==> config.mk <==
export PLATFORM = ihp-sg13g2
export DESIGN_NAME = detect_event_logger_flat
export DESIGN_NICKNAME = d
export VERILOG_FILES = /design/src/rtl/detect_event_logger_if.sv /design/src/rtl/detect_event_logger.sv /design/src/flat_wrapper.sv
export SDC_FILE = /design/constraint.sdc
export NUM_CORES = 1
export LEC_CHECK = 0
export BUFFER_PORTS_ARGS = -buffer_cell sg13g2_buf_4
export CORE_MARGIN = 25
export CORE_UTILIZATION = 50
export DETAILED_ROUTE_END_ITERATION = 7
export PLACE_DENSITY_LB_ADDON = 0.25
export SYNTH_ARGS = -nofsm -noshare
export SYNTH_HDL_FRONTEND = slang
export SYNTH_SLANG_ARGS = --single-unit
==> constraint.sdc <==
create_clock -name clk_i -period 1.85 [get_ports clk_i]
set_input_delay 0.0925 -clock clk_i [delete_from_list [all_inputs] [get_ports clk_i]]
set_output_delay 0.0925 -clock clk_i [all_outputs]
set_load 0.02 [all_outputs]
==> src/rtl/detect_event_logger_if.sv <==
// ----------------------------------------------------------------------------
// detect_event_logger_if
//   Bundles the detector/host-facing signals of detect_event_logger.
//   master : drives detect, clr, rd_en; observes the FIFO head and status.
//   slave  : the logger itself.
// Signals:
//   detect    detector output, one bit per serial bit-time
//   clr       synchronous soft clear (FIFO, event count, overflow)
//   rd_en     pop request for the FIFO head
//   rd_data   FIFO head timestamp (first-word-fall-through), 0 when empty
//   rd_valid  FIFO not empty
//   full      FIFO holds DEPTH entries
//   evt_count saturating count of detections (stored or dropped)
//   overflow  sticky, a detection was dropped on a full FIFO
// ----------------------------------------------------------------------------
interface detect_event_logger_if #(
    parameter int TS_W  = 8,
    parameter int CNT_W = 8
);
    logic             detect;
    logic             clr;
    logic             rd_en;
    logic [TS_W-1:0]  rd_data;
    logic             rd_valid;
    logic             full;
    logic [CNT_W-1:0] evt_count;
    logic             overflow;

    modport master (
        output detect, clr, rd_en,
        input  rd_data, rd_valid, full, evt_count, overflow
    );

    modport slave (
        input  detect, clr, rd_en,
        output rd_data, rd_valid, full, evt_count, overflow
    );
endinterface

==> src/rtl/detect_event_logger.sv <==
// ----------------------------------------------------------------------------
// detect_event_logger
//   Timestamps each detection of a serial sequence detector against a
//   free-running bit-time counter and queues the timestamps in a small
//   first-word-fall-through FIFO. Also keeps a saturating event count and a
//   sticky overflow flag.
// Ports:
//   clk_i  rising-edge clock, one serial bit per cycle
//   rst_i  synchronous active-high reset, clears all state
//   bus    detect_event_logger_if.slave (detect/clr/rd_en in, FIFO status out)
// Parameters:
//   TS_W   timestamp / FIFO data width
//   DEPTH  FIFO entries, power of two, >= 2
//   CNT_W  event counter width
// Build option:
//   DETECT_EDGE_EN  when defined, only the rising edge of detect is an event,
//                   so a run of detect=1 cycles logs one timestamp.
// ----------------------------------------------------------------------------
module detect_event_logger #(
    parameter int TS_W  = 8,
    parameter int DEPTH = 4,
    parameter int CNT_W = 8
) (
    input  logic                    clk_i,
    input  logic                    rst_i,
    detect_event_logger_if.slave    bus
);
    localparam int AW    = $clog2(DEPTH);
    localparam int OCC_W = $clog2(DEPTH + 1);
    localparam logic [OCC_W-1:0] OCC_FULL = OCC_W'(DEPTH);

    logic [TS_W-1:0]  ts_q, ts_d;
    logic [TS_W-1:0]  mem_q [DEPTH];
    logic [AW-1:0]    wr_ptr_q, wr_ptr_d;
    logic [AW-1:0]    rd_ptr_q, rd_ptr_d;
    logic [OCC_W-1:0] occ_q, occ_d;
    logic [CNT_W-1:0] evt_q, evt_d;
    logic             ovf_q, ovf_d;

    logic ev;
    logic do_push;
    logic do_pop;
    logic is_full;
    logic is_empty;

`ifdef DETECT_EDGE_EN
    logic detect_q, detect_d;
    assign ev       = bus.detect & ~detect_q;
    assign detect_d = bus.clr ? 1'b0 : bus.detect;
`else
    assign ev = bus.detect;
`endif

    assign is_full  = (occ_q == OCC_FULL);
    assign is_empty = (occ_q == '0);

    always_comb begin
        ts_d     = ts_q + 1'b1;
        wr_ptr_d = wr_ptr_q;
        rd_ptr_d = rd_ptr_q;
        occ_d    = occ_q;
        evt_d    = evt_q;
        ovf_d    = ovf_q;
        do_pop   = 1'b0;
        do_push  = 1'b0;

        if (bus.clr) begin
            // Soft clear empties the FIFO and swallows a same-edge event;
            // the timestamp keeps running so later stamps stay bit-accurate.
            wr_ptr_d = '0;
            rd_ptr_d = '0;
            occ_d    = '0;
            evt_d    = '0;
            ovf_d    = 1'b0;
        end else begin
            do_pop  = bus.rd_en & ~is_empty;
            // A pop on a full FIFO frees the slot the write needs this edge.
            do_push = ev & (~is_full | do_pop);

            if (do_pop)  rd_ptr_d = rd_ptr_q + 1'b1;
            if (do_push) wr_ptr_d = wr_ptr_q + 1'b1;

            if (do_push && !do_pop)      occ_d = occ_q + 1'b1;
            else if (do_pop && !do_push) occ_d = occ_q - 1'b1;

            if (ev && !do_push) ovf_d = 1'b1;
            if (ev && evt_q != '1) evt_d = evt_q + 1'b1;
        end
    end

    always_ff @(posedge clk_i) begin
        if (rst_i) begin
            ts_q     <= '0;
            wr_ptr_q <= '0;
            rd_ptr_q <= '0;
            occ_q    <= '0;
            evt_q    <= '0;
            ovf_q    <= 1'b0;
            for (int i = 0; i < DEPTH; i++) mem_q[i] <= '0;
        end else begin
            ts_q     <= ts_d;
            wr_ptr_q <= wr_ptr_d;
            rd_ptr_q <= rd_ptr_d;
            occ_q    <= occ_d;
            evt_q    <= evt_d;
            ovf_q    <= ovf_d;
            // Stored stamp is the pre-increment ts: index of the completing bit.
            if (do_push) mem_q[wr_ptr_q] <= ts_q;
        end
    end

`ifdef DETECT_EDGE_EN
    always_ff @(posedge clk_i) begin
        if (rst_i) detect_q <= 1'b0;
        else       detect_q <= detect_d;
    end
`endif

    // All outputs come from registers; stale head data is masked when empty.
    assign bus.rd_data   = is_empty ? '0 : mem_q[rd_ptr_q];
    assign bus.rd_valid  = ~is_empty;
    assign bus.full      = is_full;
    assign bus.evt_count = evt_q;
    assign bus.overflow  = ovf_q;

endmodule

==> src/flat_wrapper.sv <==
// flat-port wrapper written by rule: the top's interface ports become plain ports
module detect_event_logger_flat 
#(
    parameter int TS_W  = 8,
    parameter int DEPTH = 4,
    parameter int CNT_W = 8
)
  (clk_i, rst_i, bus_detect, bus_clr, bus_rd_en, bus_rd_data, bus_rd_valid, bus_full, bus_evt_count, bus_overflow);
  detect_event_logger_if #(.TS_W(TS_W), .CNT_W(CNT_W)) bus_i ();
  input  logic clk_i;
  input  logic rst_i;
  input wire logic [$bits(bus_i.detect)-1:0] bus_detect;
  input wire logic [$bits(bus_i.clr)-1:0] bus_clr;
  input wire logic [$bits(bus_i.rd_en)-1:0] bus_rd_en;
  output wire logic [$bits(bus_i.rd_data)-1:0] bus_rd_data;
  output wire logic [$bits(bus_i.rd_valid)-1:0] bus_rd_valid;
  output wire logic [$bits(bus_i.full)-1:0] bus_full;
  output wire logic [$bits(bus_i.evt_count)-1:0] bus_evt_count;
  output wire logic [$bits(bus_i.overflow)-1:0] bus_overflow;
  assign bus_i.detect = bus_detect;
  assign bus_i.clr = bus_clr;
  assign bus_i.rd_en = bus_rd_en;
  assign bus_rd_data = bus_i.rd_data;
  assign bus_rd_valid = bus_i.rd_valid;
  assign bus_full = bus_i.full;
  assign bus_evt_count = bus_i.evt_count;
  assign bus_overflow = bus_i.overflow;
  detect_event_logger #(.TS_W(TS_W), .DEPTH(DEPTH), .CNT_W(CNT_W)) u_core (.clk_i(clk_i), .rst_i(rst_i), .bus(bus_i));
endmodule
==> impl_metrics.yaml, run 1 <==
drt:
  vias_per_cell: 5.43
  firstDrtPassIters: 4
  drt_wl_total_um: 7990
  vias: 2025
  wl_metal4_um: 65
  metal2_length_um: 4290
  drt_iter0_drc: 86
  ant_nets: 0
  wl_per_cell_um: 21.4
  drc: 0
  metal3_length_um: 3630
clocking:
  cts_max_level: 4
  clockBufferDepth: 2
  ctsResizeCount: 0
  cts_tree: "built"
  postCtsHoldBufs: 1
  clock_latency_ns: 0.33
  postCtsSetupBuffers: 0
  cts.sinks: 58
  path_clk_slew_ns: 0.03
  numCtsBuffers: 17
  clock-root-buffer: "buf_4"
grt:
  grt_pass1_vias: 2144
  grt_first_pass_wirelength_um: 13300
  antenna_found_initial: 0
  track_usage: 0.0503
  grt-ovfl-total: 0
  grt_max_degree: 17
layout:
  nets: 374
  drive_gt1_frac: 0.121
  n_antenna_cell: 0
  area_growth_pct: 21.1
  mostFrequentLayoutCells: "58 x dfrbpq_1, 58 x tiehi, 50 x nor2b_1, 33 x mux2_1, 24 x buf_4"
sta:
  drv_fanout: 1
  setup_slack_ns: 0.464
  setup_viol: 0
  slew_headroom: 0.720
  worst_pin_slew_ns: 0.703
  final.min_clock_period_ns: 1.39
  finalHoldViolCount: 0
  finalClockSkew_ns: 0.00533
  max_freq_ghz: 0.721
  tns_ns: 0
  slew_viol_final: 0
  final.period_utilization: 0.749
  rsz0062_at_grt: "false"
synthesis:
  synth_mux_area_frac: 0.167
  synth_top_area_frac: 0.527
  synth_top_area_cell: "dfrbpq_1"
  synth_compound_gate_area_share: 0.0319
  yosysUniqueCellTypes: 31
  yosys_warnings: 1
  syn_avg_cell_area_um2: 19.9
  yosys.area_share.simple: 0.206
  ys_ff_latch: 58
  synthCells: 271
  synth_seq_area_share: 0.527
  synth_comb_area_leader: "simple AND/OR/NAND/NOR gates"
  yosys-top-cells-area: "dfrbpq_1 53%, mux2_1 11%, nor2b_1 8.4%"
  synth_xor_area_frac: 0.0350
  synth_area_um2: 5400
worst_setup_path:
  worst_ep_arrival_time_ns: 1.29
  critPathSlowestCell: "dfrbpq_1"
  worstSetupStartpointType: "register"
  path_max_fanout: 8
  critical_path.cell_chain: "mux4_1 -> and2_1 -> buf_4"
  max_stage_delay_ns: 0.45
  worstPathRequired_ns: 1.76
  worstSetupPathType: "register to primary output"
  cp_top_family: "flip-flops"
  r2r_start: "u_core.occ_q[2]"
  critPathCaptureType: "primary output"
  critPathBufInv: 1
floorplanning:
  io_pins: 24
  initial_core_util: 0.512
  n_tap_cell: 0
  dieArea_um2: 23700
  rows: 27
  die_height_um: 154
  design.core.area_um2: 10500
  die_width_um: 154
run_status:
  violations: "max-fanout violations"
  status: "complete, but fails checks"
pwr:
  peakVddDrop_uv: 3010
  p_leak_nw: 287
  powerDensity_nw_per_um2: 434
run:
  maxCapViolCount: 0
min_path:
  hp-start: "bus_clr"
  hold_class: "input port to register"
place:
  io_buffers: 23
  place.gp.congestion: 0.496
  place_ws_ns: 0.511
  hpwl_um: 5900
==> state kept, by name, summed over array words and instances (netlist names), named ones only <==
register              count
u_core.bus.evt_count      8
u_core.bus.overflow       1
u_core.mem_q             32
u_core.occ_q              3
u_core.rd_ptr_q           2
u_core.ts_q               8
u_core.wr_ptr_q           2
==> cells in the mapped netlist <==
master,instances
nor3_1,5
nand2b_2,1
nand3b_1,2
o21ai_1,7
nand4_1,6
or2_1,2
xnor2_1,3
nand2_1,7
or3_1,1
tiehi,1
and2_1,9
and4_1,2
a21oi_1,9
buf_2,1
nand3_1,7
dfrbpq_1,58
nor2_1,23
nand2b_1,1
buf_1,14
nor2b_1,50
nor4_2,1
or4_2,1
a221oi_1,1
xor2_1,10
inv_1,2
mux2_1,33
or3_2,2
mux4_1,8
a21o_1,1
nor4_1,1
buf_8,2
==> routing by layer <==
layer / GRT usage / vias to the layer above / share of wire
Metal1: - / 1128 / -
Metal2: 0.126 / 881 / 0.54
Metal3: 0.0804 / 16 / 0.45
Metal4: 0 / 0 / 0.0081
Metal5: 0 / - / 0
==> path summary, 6_finish.rpt <==
kind / end / slack (ns) / cells after the start
worst max register to register: u_core.mem_q[1][1] / 0.49 / 4
worst min-delay path: u_core.bus.evt_count[6] / 0.06 / 3
worst max-delay path: bus_rd_data[1] / 0.46 / 3
worst min register to register: u_core.bus.overflow / 0.29 / 2
==> metrics by stage <==
stage | area (um^2) | std cells | power [mW] | utilization | hold WS (ns)
2_1_floorplan | 5810 | 328 | 1.81 | - | 0.291
3_3_place_gp | 6090 | 349 | 1.83 | 0.579 | 0.236
3_5_place_dp | 6090 | 349 | 1.83 | 0.579 | 0.241
4_1_cts | 6540 | 373 | 2.86 | 0.621 | 0.0545
5_1_grt | 6540 | 373 | 2.93 | 0.621 | 0.0671
6_report | 6540 | 373 | 2.84 | 0.621 | 0.0594
==> worst min-delay path, delay by kind of cell <==
kind | cells | cell delay [ns]
AND/OR/NAND/NOR | 2 | 0.18
buffers and inverters | 1 | 0.08
==> power breakdown <==
part           internal [mW]  switching [mW]
clock network          0.659           0.360
logic                 0.0415          0.0543
registers               1.71         0.00974
total                   2.41           0.424
==> cell families (layout without fill, tap and decap cells) <==
logic type	after synthesis	count (layout)
other	1	58
flip-flops	58	58
multiplexers	41	41
buffers and inverters	19	64
XOR/XNOR	13	13
AND/OR/NAND/NOR	121	121
AO/OA/AOI/OAI	18	18
==> layout make-up <==
class,count,area [um^2]
Clock buffer,17,392
Clock inverter,6,32.7
Fill cell,528,4000
Inverter,2,10.9
Multi-Input combinational cell,193,2380
Sequential cell,58,2840
Tie cell,58,421
Timing Repair Buffer,39,459
Power figures use the tool's default switching activity.
==> run 2, diff against run 1 <==
- clock period: 1.85 -> 1.25 ns (I/O delays scaled with it)
==> impl_metrics.yaml, run 2 (synthesis gave the netlist of run 1 again) <==
run_status:
  status: "complete, but fails checks"
  violations: "max-fanout violations"
grt:
  grt_max_degree: 17
  antenna_found_initial: 0
  track_usage: 0.0528
  grt_first_pass_wirelength_um: 14000
  grt_pass1_vias: 2290
  grt-ovfl-total: 0
layout:
  nets: 385
  largest_reg_flops: 32
  drive_gt1_frac: 0.138
  top_register: "u_core.mem_q"
  area_growth_pct: 23.7
  mostFrequentLayoutCells: "58 x dfrbpq_1, 58 x tiehi, 50 x nor2b_1, 33 x mux2_1, 26 x buf_4"
  n_antenna_cell: 0
drt:
  wl_per_cell_um: 21.9
  firstDrtPassIters: 4
  vias: 2093
  vias_per_cell: 5.45
  drt_iter0_drc: 133
  metal2_length_um: 4620
  metal3_length_um: 3740
  drc: 0
  ant_nets: 0
  wl_metal4_um: 48
  drt_wl_total_um: 8410
clocking:
  path_clk_slew_ns: 0.03
  cts_max_level: 4
  cts_tree: "built"
  numCtsBuffers: 17
  clock_latency_ns: 0.33
  clock-root-buffer: "buf_4"
  clockBufferDepth: 2
  cts.sinks: 58
sta:
  max_freq_ghz: 0.866
  slew_headroom: 0.893
  finalClockSkew_ns: 0.00384
  slew_viol_final: 0
  tns_ns: 0
  setup_slack_ns: 0.0947
  drv_fanout: 1
  setup_viol: 0
  final.period_utilization: 0.924
  finalHoldViolCount: 0
  final.min_clock_period_ns: 1.16
  worst_pin_slew_ns: 0.267
floorplanning:
  rows: 27
  die_height_um: 154
  dieArea_um2: 23700
  n_tap_cell: 0
  die_width_um: 154
  initial_core_util: 0.512
  design.core.area_um2: 10500
  io_pins: 24
worst_setup_path:
  r2r_start: "u_core.occ_q[2]"
  startpoint: "u_core.occ_q[2]"
  worst_ep_arrival_time_ns: 1.09
  path_max_fanout: 8
  critPathCaptureType: "primary output"
  worstSetupStartpointType: "register"
  worstSetupPathType: "register to primary output"
  worstPathRequired_ns: 1.19
place:
  io_buffers: 23
  place.gp.congestion: 0.493
  hpwl_um: 6110
  place_ws_ns: -0.0397
run:
  maxCapViolCount: 0
pwr:
  intPower_mw: 3.58
  p_leak_nw: 276
  power.net_switching_mw: 0.632
  sw_frac_of_total: 0.150
  p_clk_frac: 0.359
  total_power_mw: 4.21
  p_comb_frac: 0.036
  p_seq_frac: 0.605
  powerDensity_nw_per_um2: 631
  peakVddDrop_uv: 5840
min_path:
  hold_class: "input port to register"
  hp-start: "bus_rd_en"
-- run 2: cell count changes in the layout (fill, tap and decap cells not counted) --
cell	before	now
buf_1	15	16
buf_2	0	5
buf_4	24	26
dlygate4sd3_1	1	3
buf_8	16	17
-- run 2: stage by stage --
step,instance area [um^2],std cells,utilization,hold WS [ns]
2_1_floorplan,5810,328,-,0.261
3_3_place_gp,6120,352,0.581,0.216
3_5_place_dp,6120,352,0.581,0.222
4_1_cts,6640,381,0.630,0.0661
5_1_grt,6670,384,0.634,0.0900
6_report,6670,384,0.634,0.0754
-- run 2: critical path, cell delays in order, from the launching register on --
cell and delay, ns:
dfrbpq_1 0.18, buf_2 0.12, or3_2 0.20, buf_4 0.11, and2_1 0.08, buf_4 0.08
-- run 2: final cells by class --
type | instances | area [um^2]
inverter | 2 | 10.9
sequential | 58 | 2840
clock inverter | 6 | 32.7
multi-input combinational | 193 | 2380
tie | 58 | 421
timing repair buffer | 50 | 597
fill | 543 | 3860
clock buffer | 17 | 392
-- run 2: layer usage --
metal   vias to the layer above  global-route usage  part of all wire
Metal4                        0                   0            0.0057
Metal1                     1147                   -                 -
Metal5                        -                   0                 0
Metal3                       20              0.0852              0.44
Metal2                      926               0.131              0.55
-- run 2: repair_timing --
item | in CTS | in global routing
cloned | 0 | 0
pin swaps | 1 | 3
resized for setup | 3 | 2
hold buffers | 3 | 0
setup buffers | 3 | 3
setup endpoints to repair | 17 | 12
endpoints found under the hold margin | 5 | 0
-- run 2: final timing paths --
path	end	slack [ns]	cells past startpoint
setup / recovery	bus_rd_data[3]	0.09	5
hold reg to reg	u_core.bus.overflow	0.29	2
setup reg to reg	u_core.mem_q[0][3]	0.10	5
hold / removal	u_core.wr_ptr_q[1]	0.08	5
-- run 2: power by group through the flow --
stage          Sequential [mW]  Combinational [mW]  Clock [mW]
2_1_floorplan             2.57               0.109           0
3_3_place_gp              2.57               0.137           0
3_5_place_dp              2.57               0.140           0
4_1_cts                   2.55               0.148        1.54
5_1_grt                   2.55               0.170        1.64
6_report                  2.55               0.152        1.51
==> run 3, diff against run 2 <==
- SETUP_SLACK_MARGIN: not set -> 0.4
==> impl_metrics.yaml, run 3 (synthesis gave the netlist of run 1 again) <==
drt:
  drt_iter0_drc: 139
  metal2_length_um: 5330
  drc: 0
  vias_per_cell: 5.25
  ant_nets: 0
  drt_wl_total_um: 9160
  vias: 2241
  firstDrtPassIters: 4
  wl_per_cell_um: 21.4
  wl_metal4_um: 185
  metal3_length_um: 3650
worst_setup_path:
  reg2regPathDepth: 6
  reg2reg_to: "u_core.mem_q[0][3]"
  cp_top_family: "simple AND/OR/NAND/NOR gates"
  critPathCaptureType: "primary output"
  r2r_start: "u_core.occ_q[0]"
  startpoint: "u_core.occ_q[0]"
  worst_ep_arrival_time_ns: 1.07
  worstSetupPathType: "register to primary output"
  path_max_fanout: 8
  critPathBufInv: 3
  worstSetupStartpointType: "register"
  critPathSlowestCell: "or3_2"
  max_stage_delay_ns: 0.20
  worstPathRequired_ns: 1.19
  ff2ff_setup_slack_ns: 0.13
  cpMostUsedCell: "buf_8"
  critical_path.cell_chain: "buf_8 -> or3_2 -> buf_8 -> and2_2 -> buf_8"
place:
  placedCellCount: 357
  hpwl_um: 6030
  io_buffers: 23
  place.gp.congestion: 0.469
layout:
  mostFrequentLayoutCells: "58 x tiehi, 50 x nor2b_1, 47 x buf_1, 43 x dfrbpq_1, 33 x mux2_1"
  drive_gt1_frac: 0.227
  area_growth_pct: 34.3
  top_register: "u_core.mem_q"
  final_core_util: 0.688
  layout_commonest_cell: "tiehi"
  fin_cells: 427
  n_antenna_cell: 0
  largest_reg_flops: 32
  nets: 419
run:
  maxCapViolCount: 0
pwr:
  total_power_mw: 4.35
  powerDensity_nw_per_um2: 600
  p_leak_nw: 255
  peakVddDrop_uv: 10700
sta:
  final.min_clock_period_ns: 1.13
  finalHoldViolCount: 0
  rsz0062_at_grt: "true"
  tns_ns: 0
  final.period_utilization: 0.902
  drv_fanout: 1
  max_freq_ghz: 0.887
  slew_headroom: 0.913
  worst_pin_slew_ns: 0.217
  setup_viol: 0
  slew_viol_final: 0
  finalClockSkew_ns: 0.00211
  fin_hold_ws_ns: 0.00150
floorplanning:
  initial_core_util: 0.512
  rows: 27
  io_pins: 24
  dieArea_um2: 23700
  design.core.area_um2: 10500
  n_tap_cell: 0
  die_height_um: 154
  die_width_um: 154
clocking:
  clockBufferDepth: 2
  clock-root-buffer: "buf_4"
  cts_max_level: 4
  cts.sinks: 58
  numCtsBuffers: 17
  path_clk_slew_ns: 0.03
  clock_latency_ns: 0.32
  postCtsHoldBufs: 0
  cts_tree: "built"
grt:
  grt_first_pass_wirelength_um: 14300
  grt-ovfl-total: 0
  track_usage: 0.0538
  antenna_found_initial: 0
  grt_pass1_vias: 2269
  grt_max_degree: 17
run_status:
  status: "complete, but fails checks"
  violations: "max-fanout violations"
min_path:
  hold_end: "u_core.mem_q[2][0]"
  hold_class: "input port to register"
  hp-start: "rst_i"
  whs_path_depth: 3
-- run 3: changes by cell type in the layout (fill, tap and decap cells not counted), moves of 4 or more --
cell,change
buf_1,+31
dfrbpq_1,-15
dfrbpq_2,+15
buf_8,+11
buf_2,+7
nor2_1,-5
nor2_2,+5
buf_4,-4
-- run 3: routing by layer --
| metal | part of all wire | GRT usage | up-vias |
|---|---|---|---|
| Metal2 | 0.58 | 0.145 | 979 |
| Metal1 | - | - | 1221 |
| Metal3 | 0.40 | 0.0786 | 41 |
| Metal5 | 0 | 0 | - |
| Metal4 | 0.020 | 0 | 0 |
-- run 3: where the power goes --
group / total [mW] / internal, mW / switching, mW
Combinational: 0.183 / 0.0852 / 0.0976
Sequential: 2.55 / 2.54 / 0.00852
Clock: 1.62 / 1.06 / 0.562
-- run 3: final cells by class --
cell class                 instances  area [um^2]
fill                             498         3280
sequential                        58         2870
multi-input combinational        193         2440
timing repair buffer              84         1020
clock buffer                      26          457
tie                               58          421
clock inverter                     6         32.7
inverter                           2         10.9
-- run 3: how the worst max path moves through the flow --
stage | slack [ns] | cells past startpoint | endpoint
6_report | 0.12 | 5 | bus_rd_data[1]
5_1_grt | 0.06 | 5 | bus_rd_data[6]
4_1_cts | 0.08 | 5 | bus_rd_data[1]
3_5_place_dp | 0.01 | 4 | u_core.mem_q[3][4]
3_3_place_gp | 0.03 | 4 | u_core.mem_q[3][4]
2_1_floorplan | 0.13 | 5 | u_core.mem_q[2][0]
-- run 3: tightest hold or removal path, delay by kind of cell --
family	cells	cell delay, ns
AND/OR/NAND/NOR	1	0.04
multiplexers	1	0.10
buffers and inverters	1	0.09
-- run 3: repair_timing --
action                     4_1_cts  5_1_grt
setup endpoints to repair       59       66
pin swaps                       13       19
gates resized for setup         23       34
hold endpoints to repair         0        0
setup buffers                   19       19
-- run 3: stage by stage --
step                      setup slack (ns)  area, um^2
after floorplan                      0.133        5880
final                                0.122        7250
after global routing                0.0603        7250
after CTS                           0.0789        6930
after global placement              0.0252        6170
after detailed placement            0.0104        6170
